<file path="src/rtl/keypad_scanner.sv">
// 4x4 matrix keypad scanner: drives one column low at a time, debounces a
// single-key press and release, and reports the key as a 4-bit scan code.
module keypad_scanner #(
  parameter int SCAN_DIV     = 1000,
  parameter int DEBOUNCE_CNT = 4
) (
  input  logic       clk,
  input  logic       rst,
  input  logic [3:0] row,
  output logic [3:0] col,
  output logic       press,
  output logic [3:0] scan_code,
  output logic       key_held
);

  typedef enum logic [1:0] {SCAN, DEBOUNCE, EMIT, WAIT_RELEASE} state_t;

  localparam logic [15:0] DIV_LAST  = 16'(SCAN_DIV - 1);
  localparam logic [7:0]  DB_TARGET = 8'(DEBOUNCE_CNT);

  state_t      state;
  logic [3:0]  sync1;
  logic [3:0]  rs;
  logic [15:0] div_cnt;
  logic        tick;
  logic [7:0]  stab_cnt;
  logic [3:0]  cap_rs;
  logic [1:0]  r_idx;
  logic [1:0]  c_idx;

  function automatic logic one_low(input logic [3:0] v);
    logic [3:0] n;
    n = ~v;
    return (n != 4'h0) && ((n & (n - 4'd1)) == 4'h0);
  endfunction

  function automatic logic [1:0] low_index(input logic [3:0] v);
    logic [1:0] idx;
    idx = 2'd0;
    for (int i = 3; i >= 0; i--) begin
      if (!v[i]) idx = 2'(i);
    end
    return idx;
  endfunction

  function automatic logic [7:0] sat_inc(input logic [7:0] v);
    return (v == 8'hFF) ? v : v + 8'd1;
  endfunction

  function automatic logic [3:0] next_col(input logic [3:0] c);
    return {c[2:0], c[3]};
  endfunction

  function automatic logic [3:0] key_code(input logic [1:0] r, input logic [1:0] c);
    logic [3:0] code;
    case ({r, c})
      4'h0: code = 4'h1;
      4'h1: code = 4'h2;
      4'h2: code = 4'h3;
      4'h3: code = 4'hA;
      4'h4: code = 4'h4;
      4'h5: code = 4'h5;
      4'h6: code = 4'h6;
      4'h7: code = 4'hB;
      4'h8: code = 4'h7;
      4'h9: code = 4'h8;
      4'hA: code = 4'h9;
      4'hB: code = 4'hC;
      4'hC: code = 4'hE;
      4'hD: code = 4'h0;
      4'hE: code = 4'hF;
      default: code = 4'hD;
    endcase
    return code;
  endfunction

  // rows are asynchronous to clk; only the synchronized copy is ever decoded
  always_ff @(posedge clk or negedge rst) begin
    if (!rst) begin
      sync1 <= 4'hF;
      rs    <= 4'hF;
    end else begin
      sync1 <= row;
      rs    <= sync1;
    end
  end

  assign tick = (div_cnt == DIV_LAST);

  always_ff @(posedge clk or negedge rst) begin
    if (!rst) begin
      div_cnt <= 16'd0;
    end else if (tick) begin
      div_cnt <= 16'd0;
    end else begin
      div_cnt <= div_cnt + 16'd1;
    end
  end

  always_ff @(posedge clk or negedge rst) begin
    if (!rst) begin
      state     <= SCAN;
      col       <= 4'b1110;
      press     <= 1'b0;
      scan_code <= 4'h0;
      key_held  <= 1'b0;
      stab_cnt  <= 8'd0;
      cap_rs    <= 4'hF;
      r_idx     <= 2'd0;
      c_idx     <= 2'd0;
    end else begin
      press <= 1'b0;
      case (state)
        SCAN: begin
          if (tick) begin
            if (one_low(rs)) begin
              cap_rs   <= rs;
              r_idx    <= low_index(rs);
              c_idx    <= low_index(col);
              stab_cnt <= 8'd1;
              state    <= DEBOUNCE;
            end else begin
              col <= next_col(col);
            end
          end
        end
        DEBOUNCE: begin
          if (tick) begin
            if (rs == cap_rs) begin
              if (sat_inc(stab_cnt) >= DB_TARGET) begin
                press     <= 1'b1;
                scan_code <= key_code(r_idx, c_idx);
                key_held  <= 1'b1;
                stab_cnt  <= 8'd0;
                state     <= EMIT;
              end else begin
                stab_cnt <= sat_inc(stab_cnt);
              end
            end else begin
              stab_cnt <= 8'd0;
              col      <= next_col(col);
              state    <= SCAN;
            end
          end
        end
        EMIT: begin
          state <= WAIT_RELEASE;
        end
        WAIT_RELEASE: begin
          // column stays frozen so the held key keeps pulling its row low
          if (tick) begin
            if (rs == 4'hF) begin
              if (sat_inc(stab_cnt) >= DB_TARGET) begin
                key_held <= 1'b0;
                stab_cnt <= 8'd0;
                col      <= next_col(col);
                state    <= SCAN;
              end else begin
                stab_cnt <= sat_inc(stab_cnt);
              end
            end else begin
              stab_cnt <= 8'd0;
            end
          end
        end
        default: state <= SCAN;
      endcase
    end
  end

endmodule

</file>
<file path="config.mk">
export PLATFORM = asap7
export DESIGN_NAME = keypad_scanner
export DESIGN_NICKNAME = d
export VERILOG_FILES = /design/src/rtl/keypad_scanner.sv
export SDC_FILE = /design/constraint.sdc
export NUM_CORES = 1
export LEC_CHECK = 0
export ABC_CLOCK_PERIOD_IN_PS = 865
export BUFFER_PORTS_ARGS = -buffer_cell BUFx2_ASAP7_75t_R
export CORE_ASPECT_RATIO = 1.25
export CORE_MARGIN = 1
export CORE_UTILIZATION = 62
export CORNER = TC
export DETAILED_ROUTE_END_ITERATION = 7
export PLACE_DENSITY = 0.85
export SYNTH_ARGS = -nofsm -noshare
export SYNTH_HDL_FRONTEND = slang
export SYNTH_SLANG_ARGS = --single-unit
export TNS_END_PERCENT = 50
</file>
<file path="constraint.sdc">
# times in ps, capacitances in fF
create_clock -name clk -period 865 [get_ports clk]
set_input_delay 259.5 -clock clk [delete_from_list [all_inputs] [get_ports clk]]
set_output_delay 259.5 -clock clk [all_outputs]
set_load 0.5 [all_outputs]
</file>
==> Word-level counts from Yosys, hierarchy flattened <==
Memories as Yosys holds them, arrays and structs flattened. A register that Yosys moved wholly into a read port is not among the register bits.
Index checks and enable logic that the tools add are counted.
{ "totals": {"ff_bits": 48, "mem_bits_ro": 64, "in_bits": 6, "mem_count": 1} }
{ "classes": {"addsub": 3, "order_cmp": 1, "eq_ne": 18, "n_mux": 46, "n_bitwise": 2, "n_reduce_logical": 13} }
{ "mem_list": {"columns": ["name", "words", "word_bits", "read_ports", "rd_clocked_by_memory_dff", "wr", "line", "source"], "rows": [
  ["(name not given)", 16, 4, 1, 1, 0, "56", "case ({r, c})"]
]} }
{ "op_table": {"columns": ["cell", "n"], "rows": [
  ["$mux 8", 8],
  ["$mux 2", 16],
  ["$mux 4", 7],
  ["$pmux 8 s3", 1],
  ["$ne 2x2->1 const B", 10],
  ["$add 16x1->16 const B", 1],
  ["$eq 16x10->1 const B", 1],
  ["$mux 16", 1],
  ["$reduce_and 7->1", 2],
  ["$pmux 4 s3", 1],
  ["$mux 1", 10],
  ["$add 8x1->8 const B", 1],
  ["$eq 8x8->1 const B", 1],
  ["$ge 8x3->1 const B", 1],
  ["$pmux 2 s4", 1],
  ["$reduce_and 8->1", 1],
  ["$reduce_and 5->1", 1],
  ["$and 4x4->4", 1],
  ["$eq 2x2->1 const B", 2],
  ["$eq 4x4->1", 1],
  ["$eq 4x4->1 const B", 1],
  ["$logic_not 4->1", 1],
  ["$not 4->4", 1],
  ["$reduce_and 4->1", 1],
  ["other kinds (11)", 11]
]} }

==> Logic depth before layout (Yosys ltp) <==
Gate-level depths: netlist of the first run.
{ "depth": {"word_depth": 8, "depth_mapped": 7} }

==> Worst setup path after synthesis of the first run <==
OpenSTA, ideal clock, no wires.
{ "synth_path": {"path_type": "register to output", "startpoint": "reg col[2]", "endpoint": "out col[2]", "arrival_ps": 76.6, "required_time_ps": 605.5, "slack_ps": 528.9, "path_stages_with_launch": 2, "path_cell_list": "DFFASRHQNx1 > INVx1"} }
{ "synth_rtl": {"columns": ["element", "line", "source"], "rows": [
  ["start, declared", "10", "output logic [3:0] col,"],
  ["start signal, assigned", "123", "col <= next_col(col);"],
  ["start signal, assigned", "141", "col <= next_col(col);"],
  ["start signal, assigned", "156", "col <= next_col(col);"]
]} }
No word-level cell between the ends.

==> Worst setup path in the final report of the first run <==
{ "layout_path": {"startpoint": "reg col[3]", "endpoint": "out col[3]"} }
No word-level cell between the ends.

==> flow_metrics.tcl, run 1 <==
set metrics [dict create \
    status "finished clean" \
    drcViolationCount 0 \
    synth.most_common_cell "DFFASRHQNx1" \
    rows 31 \
    synth-seq-cells 46 \
    design_area_um2 40.3 \
    htree_levels 2 \
    cts-root-buf "BUFx2" \
    grt_overflow_total 0 \
    yosysSeqAreaShare 0.492 \
    placeableCoreArea_um2 56.0 \
    worst_pin_slew_ps 160 \
    crit_type "reg2out" \
    dieArea_um2 91.6 \
    vias_per_cell 6.35 \
    drt_iter0_markers 47 \
    wl_um 515 \
    nNetsFinal 291 \
    yosysTopAreaCell "DFFASRHQNx1" \
    fin_skew_ps 6.46 \
    synth.avg_cell_area_um2 0.156 \
    hold_violations 0 \
    synth_cell_type_count 26 \
    drtAntennaViolNets 0 \
    ff2ff_setup_slack_ps 504 \
    clock-sinks 46 \
    cts_made_buffers 5 \
    diodes 0 \
    holdBufCountCts 0 \
    critPathLaunchType "register" \
    synth_cells 227 \
    cts_setup_buffers 0 \
    synth.top_cell.area_share 0.492 \
    grt_first_pass_wirelength_um 894 \
    cp_max_fo 4 \
    total_power_uw 75.2 \
    portBuffers 15 \
    drt-pass1-iter-count 3 \
    die_h_um 10.5 \
    fill_cells 291 \
    insertion_delay_ps 58 \
    pin_count 16 \
    synth_area_leaders "DFFASRHQNx1, OA21x2, OR4x1" \
    cp.arrival_ps 173 \
    hold_ws_ps 44.6 \
    crit_path_max_incr_delay_ps 70 \
    relSlewSlack 0.500 \
    path_buf_inv 2 \
    worstPathCellList "INVx1 > BUFx2" \
    endpoint_kind "output port" \
    cp_slowest_cell "DFFASRHQNx1" \
    clockBufferDepth 2 \
    crit_required_ps 606 \
    max_freq_mhz 2310 \
    setup_viol 0 \
    first_global_vias 2125 \
    grt_usage 0.0736 \
    ir_worst_vdd_uv 799 \
    rsz0062_at_grt "false" \
    setup-tns-final_ps 0 \
    vias 2211 \
    place_area_um2 39.7 \
    fin_crit_sh 0.500 \
    slew_viol_final 0 \
    area_growth_pct 13.8 \
    grt_max_degree 47 \
    critPathTopFamily "flip-flops" \
    synth.cell_area_um2 35.4 \
    cts_tree "done" \
    initial_utilization 0.632 \
    cts.reportedPaths.clkPinSlew_ps 46 \
    die_w_um 8.76 \
    cts_resized 0 \
    ys_warn_count 1 \
    cap_viol_max_count 0 \
    leakage_uw 0.0285 \
    hold_path.class "reg2reg" \
    power.density_nw_per_um2 1860 \
    synth_common_cells "DFFASRHQNx1, INVx1, OA21x2" \
    gp_congestion 0.551 \
    drive_gt1_frac 0.276 \
    ys.flop_type "DFFASRHQNx1" \
    postSynth.asyncResetShare 1.00 \
    dp_hpwl_um 388 \
    fin_crit_ps 432 \
    wl_per_cell_um 1.48 \
]
sequential cells by signal, indices dropped and copies added, names as in the netlist:
name,count
c_idx,2
cap_rs,4
col,4
div_cnt,16
key_held,1
press,1
r_idx,2
rs,4
scan_code,4
stab_cnt,2
state,2
sync1,4
placed cells by master (no fill, tap or decap), types with 8 or more instances in the layout:
| cell | n |
|---|---|
| XNOR2x2 | 10 |
| DFFASRHQNx1 | 46 |
| BUFx2 | 20 |
| OA21x2 | 21 |
| INVx1 | 25 |
| NOR2x1 | 10 |
| AND3x1 | 8 |
| NAND2x1 | 9 |
| AOI21x1 | 9 |
| OR3x1 | 8 |
| TIEHIx1 | 46 |
| OR4x1 | 16 |
cell families (layout without fill, tap and decap cells):
| group | Yosys count | in the layout | synth area share |
|---|---|---|---|
| buf+inv | 35 | 49 | 0.0514 |
| xor+xnor | 17 | 17 | 0.0769 |
| compound gates | 54 | 54 | 0.174 |
| other cells | 1 | 46 | 0.00123 |
| simple gates | 74 | 74 | 0.204 |
| flops | 46 | 46 | 0.492 |
layout make-up:
type | instances | area (um2) | share of cell area
Sequential cell | 46 | 17.4 | 0.432
Multi-Input combinational cell | 145 | 16.1 | 0.400
Tie cell | 46 | 2.01 | 0.0499
Tap cell | 62 | 1.81 | 0.0448
Timing Repair Buffer | 16 | 1.18 | 0.0293
Inverter | 25 | 1.09 | 0.0271
Clock buffer | 5 | 0.365 | 0.00904
Clock inverter | 3 | 0.306 | 0.00759
path summary, 6_finish.rpt:
kind	startpoint	to	cells past startpoint
worst max-delay path	col[3]	col[3]	2
worst min-delay path	sync1[1]	rs[1]	1
worst max register to register	div_cnt[0]	div_cnt[15]	5
worst min register to register	sync1[1]	rs[1]	1
max in group asynchronous	rst	col[1]	2
min in group asynchronous	rst	scan_code[1]	2
routing by layer:
layer	share of wire	routed length, um	vias up	global-route usage
M7	0	0	-	0
M6	0	0	0	0
M5	0.019	10	0	0.0204
M4	0.070	36	15	0.0184
M3	0.57	291	102	0.168
M2	0.34	177	1238	0.150
M1	-	-	856	-
power breakdown:
part / internal (uW) / switching, uW
Clock: 8.14 / 22.2
Combinational: 1.75 / 4.27
Sequential: 38.0 / 0.852
Total: 47.9 / 27.3
through the flow:
step,setup slack [ps],cells,util
floorplan,529,272,-
global placement,494,340,0.708
detailed placement,493,340,0.708
CTS,432,348,0.720
global route,424,348,0.720
finish,433,348,0.720
No activity file was read; power rests on OpenSTA's default activity.
==> inputs of run 2 (changes only) <==
Settings changed: ABC_CLOCK_PERIOD_IN_PS 865 to 411, CORE_UTILIZATION 62 to 60, PLACE_DENSITY 0.85 to 0.83.
Clock period 865 ps to 411 ps, I/O delays scaled along.
==> flow_metrics.tcl, run 2 (synthesis results as in run 1) <==
set metrics [dict create \
    endpoint_kind "register" \
    die_h_um 10.6 \
    ff2ff_setup_slack_ps 59 \
    cp_max_fo 6 \
    nNetsFinal 291 \
    grt_first_pass_wirelength_um 902 \
    wl_per_cell_um 1.49 \
    leakage_uw 0.0288 \
    pwr-share-comb 0.076 \
    clockBufferDepth 2 \
    fin_crit_sh 0.857 \
    die_w_um 8.87 \
    dp_hpwl_um 407 \
    first_global_vias 2100 \
    portBuffers 15 \
    placeableCoreArea_um2 56.9 \
    setup-tns-final_ps 0 \
    grt_max_degree 28 \
    diodes 0 \
    worst_pin_slew_ps 142 \
    area_growth_pct 14.3 \
    largest_reg_flops 16 \
    cts_made_buffers 5 \
    cts-root-buf "BUFx2" \
    cts_tree "done" \
    rows 31 \
    grt_overflow_total 0 \
    crit_required_ps 453 \
    rsz0062_at_grt "false" \
    power_frac_clock 0.437 \
    dr_wl_m3_um 278 \
    drt-pass1-iter-count 3 \
    switching_share 0.312 \
    gp_congestion 0.531 \
    fin_cells 348 \
    clock-sinks 46 \
    drt_iter0_markers 36 \
    fill_cells 306 \
    pin_count 16 \
    reg2reg_depth 5 \
    critPathLaunchType "register" \
    drcViolationCount 0 \
    top_register "div_cnt" \
    initial_utilization 0.622 \
    slew_viol_final 0 \
    cts.reportedPaths.clkPinSlew_ps 40 \
    p_int_uw 116 \
    hold_violations 0 \
    drive_gt1_frac 0.276 \
    setup_viol 0 \
    seq_power_share 0.487 \
    wl_um 519 \
    vias_per_cell 6.31 \
    holdBufCountCts 0 \
    hold_path.class "reg2reg" \
    hold_ws_ps 44.8 \
    p_sw_uw 52.3 \
    insertion_delay_ps 57 \
    power.density_nw_per_um2 4150 \
    timing.rr.start "div_cnt[0]" \
    postLayoutCoreUtil 0.711 \
    cap_viol_max_count 0 \
    htree_levels 2 \
    status "finished clean" \
    cp.arrival_ps 394 \
    fin_crit_ps 352 \
    drtAntennaViolNets 0 \
    dp.cells 340 \
    crit_type "reg2reg" \
    ir_worst_vdd_uv 942 \
    grt_usage 0.0735 \
    vias 2197 \
    min_to "rs[0]" \
    min_path_cells 1 \
    fin_skew_ps 5.97 \
    cts_resized 0 \
    wl_m2_um 186 \
    min_from "sync1[0]" \
    r2r-end "div_cnt[15]" \
    total_power_uw 168 \
    max_freq_mhz 2840 \
    final_cell_mix "DFFASRHQNx1, TIEHIx1, INVx1, OA21x2, BUFx2" \
    cts_setup_buffers 0 \
    relSlewSlack 0.557 \
    dieArea_um2 94.0 \
    wl_m4_um 41 \
]
## run 2: cell types whose count changed in the layout (fill, tap and decap cells not counted), sizes merged
| cell | change |
|---|---|
| INV | -2 |
| BUF | +2 |
## run 2: area by class of cell
| class | instances | area (um2) | area share |
|---|---|---|---|
| Clock inverter | 1 | 0.0875 | 0.00216 |
| Clock buffer | 7 | 0.744 | 0.0184 |
| Inverter | 25 | 1.09 | 0.0270 |
| Tie cell | 46 | 2.01 | 0.0497 |
| Tap cell | 62 | 1.81 | 0.0446 |
| Multi-Input combinational cell | 145 | 16.1 | 0.398 |
| Timing Repair Buffer | 16 | 1.18 | 0.0292 |
| Sequential cell | 46 | 17.4 | 0.431 |
## run 2: how the worst max path moves through the flow
stage / cells after the start / to / slack, ps / start
finish: 5 / div_cnt[15] / 59 / div_cnt[0]
global route: 5 / div_cnt[15] / 49 / div_cnt[0]
CTS: 5 / div_cnt[15] / 58 / div_cnt[0]
detailed placement: 5 / div_cnt[15] / 66 / div_cnt[0]
global placement: 5 / div_cnt[15] / 70 / div_cnt[0]
floorplan: 5 / div_cnt[15] / 78 / div_cnt[0]
## run 2: routing by layer
| layer | GRT usage | part of all wire |
|---|---|---|
| M7 | 0 | 0 |
| M6 | 0 | 0 |
| M5 | 0.0242 | 0.025 |
| M4 | 0.0239 | 0.079 |
| M3 | 0.161 | 0.54 |
| M2 | 0.149 | 0.36 |
## run 2: critical path, cell delays in order (launching register included)
cell	delay (ps)
DFFASRHQNx1	88
OR5x1	61
OR5x1	66
OR4x1	53
OR3x1	35
XOR2x2	34
## run 2: power groups by stage
stage | sequential, uW | clock (uW) | combinational, uW
floorplan | 83.6 | 0 | 9.78
global placement | 84.8 | 0 | 12.5
detailed placement | 84.8 | 0 | 12.7
CTS | 81.7 | 74.7 | 12.7
global route | 81.8 | 77.9 | 13.7
finish | 81.7 | 73.4 | 12.8
## run 2: per-stage QoR
stage          setup slack, ps  cell area, um2
2_1_floorplan             77.8            37.4
5_1_grt                   48.8            40.5
3_3_place_gp              70.4            39.7
4_1_cts                   58.0            40.5
3_5_place_dp              66.3            39.7
6_report                  58.9            40.5
==> inputs of run 3 (changes only) <==
Settings changed: CORE_ASPECT_RATIO 1.25 to default.
==> flow_metrics.tcl, run 3 (synthesis results as in run 1) <==
set metrics [dict create \
    clockBufferDepth 2 \
    cts_setup_buffers 0 \
    crit_required_ps 452 \
    hold_violations 0 \
    fill_cells 297 \
    postLayoutCoreUtil 0.697 \
    top_register "div_cnt" \
    power.density_nw_per_um2 3890 \
    dieArea_um2 93.8 \
    setup_viol 0 \
    largest_reg_flops 16 \
    die_w_um 9.69 \
    drive_gt1_frac 0.274 \
    rows 28 \
    relSlewSlack 0.655 \
    crit_type "reg2reg" \
    critPathTopFamily "simple AND/OR/NAND/NOR gates" \
    cap_viol_max_count 0 \
    fin_crit_sh 0.866 \
    cts.reportedPaths.clkPinSlew_ps 38 \
    timing.rr.start "div_cnt[0]" \
    diodes 0 \
    max_freq_mhz 2810 \
    place_area_um2 39.5 \
    cts_made_buffers 5 \
    vias 2232 \
    worstPathCellList "OR5x1 > OR5x1 > OR4x1 > OR3x1 > XOR2x2" \
    placeableCoreArea_um2 57.6 \
    clock-sinks 46 \
    worst_pin_slew_ps 110 \
    leakage_uw 0.0285 \
    insertion_delay_ps 56 \
    design_area_um2 40.1 \
    drtAntennaViolNets 0 \
    initial_utilization 0.616 \
    worstSetupStartpoint "div_cnt[0]" \
    vias_per_cell 6.55 \
    drt_iter0_markers 38 \
    cts_tree "done" \
    ir_worst_vdd_uv 1040 \
    pin_count 16 \
    grt_usage 0.0763 \
    critPathLaunchType "register" \
    fin_ws_ps 55.1 \
    status "finished clean" \
    cp.arrival_ps 397 \
    drt-pass1-iter-count 3 \
    wl_um 529 \
    die_h_um 9.69 \
    cts_resized 0 \
    cp_common_cell "OR5x1" \
    cp_max_fo 6 \
    fin_skew_ps 5.24 \
    cp_slowest_cell "DFFASRHQNx1" \
    setup-tns-final_ps 0 \
    fin_crit_ps 356 \
    area_growth_pct 13.2 \
    min_from "sync1[0]" \
    wl_per_cell_um 1.55 \
    dp_slack_ps 62.8 \
    cts-root-buf "BUFx2" \
    grt_first_pass_wirelength_um 893 \
    gp_congestion 0.546 \
    path_buf_inv 0 \
    htree_levels 2 \
    dp_hpwl_um 408 \
    drcViolationCount 0 \
    first_global_vias 1995 \
    final_cell_mix "DFFASRHQNx1, TIEHIx1, INVx1, OA21x2, BUFx2" \
    portBuffers 15 \
    holdBufCountCts 0 \
    rsz0062_at_grt "false" \
    grt_overflow_total 0 \
    grt_max_degree 30 \
    endpoint_kind "register" \
    nNetsFinal 291 \
    slew_viol_final 0 \
    crit_path_max_incr_delay_ps 88 \
    hold_path.class "reg2reg" \
]
-- run 3: cell types whose count changed in the layout (fill, tap and decap cells not counted), sizes merged --
| cell | delta |
|---|---|
| BUF | -1 |
-- run 3: layer usage --
metal	global-route usage	vias to the layer above	routed length, um
M5	0.0225	0	12
M3	0.158	119	276
M2	0.169	1241	191
M4	0.0230	17	48
M6	0	0	0
M7	0	-	0
M1	-	855	-
-- run 3: cell type report --
class                   instances  area, um2  area share
tie cells                      46       2.01      0.0502
well taps                      56       1.63      0.0407
inverters                      25       1.09      0.0273
repair buffers                 16       1.18      0.0294
clock inverters                 1     0.0729     0.00182
flip-flops and latches         46       17.4       0.435
clock buffers                   6      0.539      0.0134
multi-input cells             145       16.1       0.402
-- run 3: worst paths after layout --
kind	end	slack, ps	cells after the start
worst min register to register	rs[0]	42	1
worst min-delay path	rs[0]	42	1
max in group asynchronous	c_idx[0]	242	2
worst max register to register	div_cnt[15]	55	5
worst max-delay path	div_cnt[15]	55	5
min in group asynchronous	div_cnt[2]	72	1
-- run 3: report_power, final --
| part | internal, uW | switching, uW | total [uW] |
|---|---|---|---|
| Clock | 21.6 | 39.9 | 61.5 |
| Combinational | 3.69 | 9.07 | 12.8 |
| Sequential | 80.0 | 1.78 | 81.8 |
-- run 3: through the flow --
step                power, uW  instances  hold WS (ps)
CTS                       157        341          42.8
global route              161        341          43.9
detailed placement       97.5        334          48.0
global placement         97.3        334          46.8
finish                    156        341          42.3
floorplan                93.4        272          46.6
